`config.mk`:
```
export PLATFORM = ihp-sg13g2
export DESIGN_NAME = if_queue_flat
export DESIGN_NICKNAME = d
export VERILOG_FILES = /design/src/rtl/if_queue_if.sv /design/src/rtl/if_queue.sv /design/src/flat_wrapper.sv
export SDC_FILE = /design/constraint.sdc
export NUM_CORES = 1
export LEC_CHECK = 0
export BUFFER_PORTS_ARGS = -buffer_cell sg13g2_buf_2
export CORE_MARGIN = 20
export CORE_UTILIZATION = 48
export CTS_CLUSTER_DIAMETER = 150
export DETAILED_ROUTE_END_ITERATION = 12
export GPL_TIMING_DRIVEN = 1
export PLACE_DENSITY = 0.7
export SYNTH_ARGS = -nofsm -noshare
export SYNTH_HDL_FRONTEND = slang
export SYNTH_SLANG_ARGS = --single-unit
```
`constraint.sdc`:
```
create_clock -name clk -period 1.9 [get_ports clk]
set_input_delay 0.19 -clock clk [delete_from_list [all_inputs] [get_ports clk]]
set_output_delay 0.19 -clock clk [all_outputs]
set_load 0.02 [all_outputs]
```
`src/rtl/if_queue_if.sv`:
```
// Fetch-queue signal bundle: fetch request/stall, memory request/response and
// decode handshake, grouped so the queue and its neighbours share one port.
`ifndef ADDR_W
`define ADDR_W 32
`endif

interface if_queue_if #(
  parameter int ADDR_W = `ADDR_W,
  parameter int DATA_W = 32
);
  logic              i_flush;
  logic [ADDR_W-1:0] i_pc;
  logic              i_instr_req;
  logic              o_stall;
  logic              o_mem_req;
  logic [ADDR_W-1:0] o_mem_addr;
  logic              i_mem_ready;
  logic              i_mem_rvalid;
  logic [DATA_W-1:0] i_mem_rdata;
  logic              o_valid;
  logic [ADDR_W-1:0] o_pc;
  logic [DATA_W-1:0] o_instr;
  logic              i_de_ready;

  modport slave (
    input  i_flush, i_pc, i_instr_req, i_mem_ready, i_mem_rvalid, i_mem_rdata,
           i_de_ready,
    output o_stall, o_mem_req, o_mem_addr, o_valid, o_pc, o_instr
  );

  modport master (
    output i_flush, i_pc, i_instr_req, i_mem_ready, i_mem_rvalid, i_mem_rdata,
           i_de_ready,
    input  o_stall, o_mem_req, o_mem_addr, o_valid, o_pc, o_instr
  );
endinterface

```
`src/rtl/if_queue.sv`:
```
// Instruction fetch queue: allocates fetch PCs, issues them to memory in order,
// buffers responses for decode and drops wrong-path responses after a flush.
`ifndef ADDR_W
`define ADDR_W 32
`endif

module if_queue #(
  parameter int ADDR_W = `ADDR_W,
  parameter int DATA_W = 32,
  parameter int DEPTH  = 4
) (
  input logic       clk,
  input logic       clr,
  if_queue_if.slave q
);
  localparam int IW = $clog2(DEPTH);
  localparam int PW = IW + 1;

  logic [ADDR_W-1:0] pc_mem    [DEPTH];
  logic [DATA_W-1:0] instr_mem [DEPTH];

  // Slot state is implied by pointer order: [head,rsp) DONE, [rsp,iss) ISSUED,
  // [iss,tail) WAIT, everything else FREE.
  logic [PW-1:0] tail, iss, rsp, head;
  logic [PW-1:0] drop_cnt;

  logic [PW-1:0] used;
  logic [PW-1:0] n_issued;
  logic [PW:0]   stall_sum;
  logic          wait_vld;
  logic          done_vld;
  logic          alloc;
  logic          accept;
  logic          rsp_take;
  logic          rsp_drop;
  logic          retire;

  always_comb begin
    used      = tail - head;
    n_issued  = iss - rsp;
    wait_vld  = (iss != tail);
    done_vld  = (rsp != head);
    stall_sum = {1'b0, used} + {1'b0, drop_cnt} + {{PW{1'b0}}, q.i_instr_req};

    alloc    = q.i_instr_req & ~q.i_flush;
    accept   = wait_vld & q.i_mem_ready;
    rsp_drop = q.i_mem_rvalid & (drop_cnt != '0);
    rsp_take = q.i_mem_rvalid & (drop_cnt == '0);
    retire   = done_vld & ~q.i_flush & q.i_de_ready;
  end

  assign q.o_stall    = (stall_sum >= (PW+1)'(DEPTH));
  assign q.o_mem_req  = wait_vld;
  assign q.o_mem_addr = pc_mem[iss[IW-1:0]];
  assign q.o_valid    = done_vld & ~q.i_flush;
  assign q.o_pc       = pc_mem[head[IW-1:0]];
  assign q.o_instr    = instr_mem[head[IW-1:0]];

  // Slot payload: no reset, validity is carried entirely by the pointers.
  always_ff @(posedge clk) begin
    if (alloc)
      pc_mem[tail[IW-1:0]] <= q.i_pc;
    if (rsp_take & ~q.i_flush)
      instr_mem[rsp[IW-1:0]] <= q.i_mem_rdata;
  end

  always_ff @(posedge clk) begin
    if (clr) begin
      tail     <= '0;
      iss      <= '0;
      rsp      <= '0;
      head     <= '0;
      drop_cnt <= '0;
    end else if (q.i_flush) begin
      // Every transaction still outstanding after this edge becomes a drop,
      // including one accepted now; a response arriving now retires one.
      iss      <= tail;
      rsp      <= tail;
      head     <= tail;
      drop_cnt <= drop_cnt + n_issued + PW'(accept) - PW'(q.i_mem_rvalid);
    end else begin
      tail     <= tail + PW'(alloc);
      iss      <= iss + PW'(accept);
      rsp      <= rsp + PW'(rsp_take);
      head     <= head + PW'(retire);
      drop_cnt <= drop_cnt - PW'(rsp_drop);
    end
  end
endmodule

```
`src/flat_wrapper.sv`:
```
// flat-port wrapper written by rule: the top's interface ports become plain ports
module if_queue_flat 
#(
  parameter int ADDR_W = `ADDR_W,
  parameter int DATA_W = 32,
  parameter int DEPTH  = 4
)
  (clk, clr, q_i_flush, q_i_pc, q_i_instr_req, q_i_mem_ready, q_i_mem_rvalid, q_i_mem_rdata, q_i_de_ready, q_o_stall, q_o_mem_req, q_o_mem_addr, q_o_valid, q_o_pc, q_o_instr);
  if_queue_if #(.ADDR_W(ADDR_W), .DATA_W(DATA_W)) q_i ();
  input logic clk;
  input logic clr;
  input wire logic [$bits(q_i.i_flush)-1:0] q_i_flush;
  input wire logic [$bits(q_i.i_pc)-1:0] q_i_pc;
  input wire logic [$bits(q_i.i_instr_req)-1:0] q_i_instr_req;
  input wire logic [$bits(q_i.i_mem_ready)-1:0] q_i_mem_ready;
  input wire logic [$bits(q_i.i_mem_rvalid)-1:0] q_i_mem_rvalid;
  input wire logic [$bits(q_i.i_mem_rdata)-1:0] q_i_mem_rdata;
  input wire logic [$bits(q_i.i_de_ready)-1:0] q_i_de_ready;
  output wire logic [$bits(q_i.o_stall)-1:0] q_o_stall;
  output wire logic [$bits(q_i.o_mem_req)-1:0] q_o_mem_req;
  output wire logic [$bits(q_i.o_mem_addr)-1:0] q_o_mem_addr;
  output wire logic [$bits(q_i.o_valid)-1:0] q_o_valid;
  output wire logic [$bits(q_i.o_pc)-1:0] q_o_pc;
  output wire logic [$bits(q_i.o_instr)-1:0] q_o_instr;
  assign q_i.i_flush = q_i_flush;
  assign q_i.i_pc = q_i_pc;
  assign q_i.i_instr_req = q_i_instr_req;
  assign q_i.i_mem_ready = q_i_mem_ready;
  assign q_i.i_mem_rvalid = q_i_mem_rvalid;
  assign q_i.i_mem_rdata = q_i_mem_rdata;
  assign q_i.i_de_ready = q_i_de_ready;
  assign q_o_stall = q_i.o_stall;
  assign q_o_mem_req = q_i.o_mem_req;
  assign q_o_mem_addr = q_i.o_mem_addr;
  assign q_o_valid = q_i.o_valid;
  assign q_o_pc = q_i.o_pc;
  assign q_o_instr = q_i.o_instr;
  if_queue #(.ADDR_W(ADDR_W), .DATA_W(DATA_W), .DEPTH(DEPTH)) u_core (.clk(clk), .clr(clr), .q(q_i));
endmodule
```
==> results by stage <==
CTS:
- The tree is rooted in a sg13g2_buf_8.
- The number of clock buffers added by TritonCTS is 43.
- The clock latency on the worst-skew pair is ~310 ps.
- The buffer levels on the longest clock path is 3.
- The maximum level of the CTS H-tree is 3.
- TritonCTS built the clock tree.
- The quantity of hold-fixing buffers added after cts is 0.
- Clock-pin slew was measured on the worst setup and hold paths at ~30 ps.
- The clock net in this run drives a total of approximately 270 sinks.

Setup path:
- The startpoint of the most critical register-to-register path is u_core.iss[1].
- The critical path data arrival time is ~1600 ps.
- At the worst endpoint, the required time is 1710 ps.
- The kind of start point of the critical path is a register.
- The register-to-register path setup slack is between 200 and 300 ps.
- The critical path is of the reg2out type.
- Counting cells, the worst reg-to-reg path comes to 7.
- The worst-path maximum fanout is 8.
- The endpoint identified for the worst register-to-register timing path is u_core.drop_cnt[2].
- The worst setup path is captured at an output port.

Global routing:
- The first-pass GRT wire length is 63.7 mm.
- After global routing the overflow that remains totals 0.
- For this run, the total global-route usage over all layers was measured as under 10%.
- The maximum number of pins on one net before global-route repair is 9.
- The number of global-route vias before repair was around 9000.
- The number of antenna violations at the first check in global routing came to 0.

STA:
- The hold violation count in the final report is 0.
- The setup TNS is 0 ps.
- In this run the tightest slew margin relative to its limit is approximately 82%.
- The ratio of final minimum period to clock period is ~94%.
- The time the worst path needs with I/O delays and setup is 1790 ps.
- Setup repair after global routing left no endpoint under its margin.
- Static timing analysis puts the maximum clock frequency at between 0.5 and 0.6 GHz.
- The number of max-fanout violations in the final report is 0.
- Clock skew on the completed layout was measured at around 7.7 ps.
- The total of endpoints with negative setup slack in the final report is 0.
- The max-slew violation count is 0.
- For the pin with the worst max-slew slack, the measured transition is 446 ps.

Min path:
- The worst hold path passes through 2 cells.
- The worst hold path endpoint is u_core.tail[0].
- In this run the most critical hold path is launched from clr.
- In this run the worst hold path is classified as in2reg.

Route:
- Dividing the detail-routed wire length by the instance count gives slightly above 30 µm.
- The via-per-instance ratio is around 5.7.
- The routed via count is about 7600.
- The highest metal layer with signal wires is Metal4.
- Before antenna repair, the detailed router went through 4 iterations.
- The detail route stage leaves a number of antenna-violating nets equal to 0.
- The Metal3 wirelength from detailed routing is about 19 mm.
- The residual DRC count is 0.
- The routed wire length is approximately 41 mm.
- The total length of routed Metal4 wires is 278 µm.
- The detailed router's first-iteration violation count is 210.
- In the final routing, the length of wire on Metal2 measures 22.0 mm.

Place:
- The total half-perimeter wirelength after legalization and detailed placement is 31.5 mm.
- Summing all placed instances gives a cell area of between 20000 and 30000 µm².
- The placer congestion estimate is ~0.52.
- In this run the tool buffered the top-level ports with 169 buffer cells.

Synthesis:
- The mux contribution to synthesized area is between 30% and 40%.
- The fraction of synthesized cell area taken by the top area cell type is between 50% and 60%.
- The mean instance size in the synthesized netlist is between 20 and 30 µm².
- The total standard cell area after synthesis is between 20000 and 25000 µm².
- The number of different library cells used by synthesis comes to 33.
- The complex-gate fraction of the synthesized area is around 1.2%.
- The post-synthesis sequential element count is about 270.
- Among all flip-flop cells after synthesis, the most frequent one is sg13g2_dfrbpq_1.
- The main combinational cell family by area after synthesis is multiplexers.
- The total of warnings raised by yosys is 1.
- The number of instances in the synthesized netlist is 821.
- The parity-gate share of the synthesized area counting xor and xnor cells is under 10%.
- The largest area contributor in the netlist is sg13g2_dfrbpq_1.
- After Yosys synthesis, and, or, nand and nor cells account for ~2.7% of the synthesized area.
- By area the synthesized netlist is led by sg13g2_dfrbpq_1 (56%), sg13g2_mux2_1 (20%), sg13g2_mux4_1 (15%).
- Of the synthesized area, sequential elements account for between 50% and 60%.

Pwr:
- In this run the power density over the cells is 656 nW/µm².
- VDD sags by at most slightly below 9 mV.
- The leakage power total is between 1000 and 1500 nW.

Floorplan:
- The initial cell density of the core is between 40 and 50%.
- The floorplan step set the die width to ~260 µm.
- The die area is 69000 µm².
- The region available for standard cell placement spans 48700 µm².
- The floorplan row count is 58.
- From bottom edge to top edge, the die measures roughly 260 µm.
- During I/O placement, the number of pins put on the boundary was between 150 and 200.
- During tapcell insertion the tool placed 0 well taps.

Cells and area:
- For this run, the post-layout net count is between 1000 and 1500.
- 0 antenna diodes ended up in the layout.
- After routing the design area is around 29000 µm².
- In the final layout, the share of cells above drive strength 1 is just under 20%.
- The register area is between 10000 and 15000 µm².
- The fill cell total of the finished layout is ~2300.
- The area of the multi-input gates is approximately 9700 µm².
- Relative to the synthesized area, the layout overhead comes to 22.8%.

Flow run:
- The number of max-cap violations is 0.

Run status:
- The run finished with clean final reports.
==> layout by cell type, fill, tap and decap left out <==
cell type and n:
sg13g2_a21oi_2 2, sg13g2_xor2_1 7, sg13g2_buf_8 9, sg13g2_a22oi_1 2, sg13g2_or4_1 1, sg13g2_nand2b_1 3
sg13g2_nand2_1 9, sg13g2_and3_1 1, sg13g2_buf_4 3, sg13g2_o21ai_1 12, sg13g2_nand2b_2 2, sg13g2_nor3_2 2
sg13g2_a21o_1 1, sg13g2_buf_16 40, sg13g2_nor2_2 1, sg13g2_and2_1 8, sg13g2_mux2_1 256, sg13g2_nand4_1 4
sg13g2_nor4_2 4, sg13g2_nor2b_1 2, sg13g2_buf_2 195, sg13g2_tiehi 271, sg13g2_nor2_1 15, sg13g2_dfrbpq_1 271
sg13g2_buf_1 59, sg13g2_nand3_1 7, sg13g2_a21oi_1 12, sg13g2_xnor2_1 21, sg13g2_nor3_1 5, sg13g2_or2_1 2
sg13g2_a221oi_1 1, sg13g2_mux4_1 96, sg13g2_inv_1 11
==> cells in the mapped netlist (2+ instances only) <==
cell             count
sg13g2_dfrbpq_1    271
sg13g2_mux2_1      256
sg13g2_mux4_1       96
sg13g2_buf_1        29
sg13g2_xnor2_1      21
sg13g2_buf_8        16
sg13g2_nor2_1       15
sg13g2_buf_2        14
sg13g2_a21oi_1      12
sg13g2_o21ai_1      12
sg13g2_inv_1        10
sg13g2_nand2_1       9
sg13g2_and2_1        8
sg13g2_nand3_1       7
sg13g2_xor2_1        7
sg13g2_nor3_1        5
sg13g2_nand4_1       4
sg13g2_nor4_2        4
sg13g2_buf_4         3
sg13g2_nand2b_1      3
sg13g2_a21oi_2       2
sg13g2_a22oi_1       2
sg13g2_nand2b_2      2
sg13g2_nor2b_1       2
sg13g2_nor3_2        2
sg13g2_or2_1         2
==> metal layers <==
| layer | GRT usage (%) | vias to the layer above |
|---|---|---|
| Metal5 | 0 | - |
| Metal4 | 0 | 0 |
| Metal3 | 13.3 | 53 |
| Metal2 | 19.0 | 3431 |
| Metal1 | - | 4158 |
==> how the worst max path moves through the flow <==
stage | start | endpoint | cells after the start
floorplan | u_core.tail[0] | u_core.drop_cnt[2] | 9
global placement | q_i_mem_rvalid | u_core.instr_mem[1][4] | 9
detailed placement | q_i_mem_rvalid | u_core.instr_mem[1][19] | 9
CTS | u_core.iss[0] | q_o_mem_addr[21] | 4
global route | u_core.head[0] | q_o_stall | 8
finish | u_core.iss[0] | q_o_mem_addr[22] | 4
==> worst max-delay path: stages (launching register included) <==
cell             delay, ps
sg13g2_dfrbpq_1        210
sg13g2_buf_1           210
sg13g2_buf_1           400
sg13g2_mux4_1          360
sg13g2_buf_2           120
==> cells by family (layout without fill, tap and decap cells) <==
| family | after synthesis | count (layout) |
|---|---|---|
| flip-flops | 271 | 271 |
| other | 1 | 271 |
| AND/OR/NAND/NOR | 66 | 66 |
| buffers and inverters | 73 | 317 |
| multiplexers | 352 | 352 |
| XOR/XNOR | 28 | 28 |
| AO/OA/AOI/OAI | 30 | 30 |
==> flip-flops by register name (all words and copies together) (netlist names) <==
| name | flops |
|---|---|
| u_core.head | 3 |
| u_core.tail | 3 |
| u_core.instr_mem | 128 |
| u_core.iss | 3 |
| u_core.pc_mem | 128 |
| u_core.drop_cnt | 3 |
| u_core.rsp | 3 |
==> where the power goes <==
part | switching, mW | internal, mW
registers | 0.652 | 10.0
logic | 1.41 | 1.99
clock network | 1.72 | 3.39
==> metrics by stage <==
step | hold WS, ps | utilization [%] | cells | total power [mW] | setup WS, ps
after floorplan | 299 | - | 1091 | 13.0 | 555
after global placement | 308 | 55.8 | 1285 | 14.1 | 333
after detailed placement | 309 | 55.8 | 1285 | 14.2 | 253
after CTS | 57.0 | 60.0 | 1335 | 19.3 | 53.8
after global routing | 56.1 | 60.0 | 1335 | 19.9 | 0.308
final | 77.3 | 60.0 | 1335 | 19.2 | 105
==> what timing repair did <==
action | CTS | global route
setup buffers | 0 | 0
endpoints found under the setup margin | 0 | 3
resized for setup | 0 | 2
==> final cells by class <==
cell class | instances | share of cell area [%]
clock buffers | 49 | 6.93
clock inverters | 1 | 0.0186
inverters | 10 | 0.186
multi-input cells | 476 | 33.0
flip-flops and latches | 271 | 45.4
tie cells | 271 | 6.73
repair buffers | 257 | 7.67
Note: power is estimated with default switching activity, not from simulation.
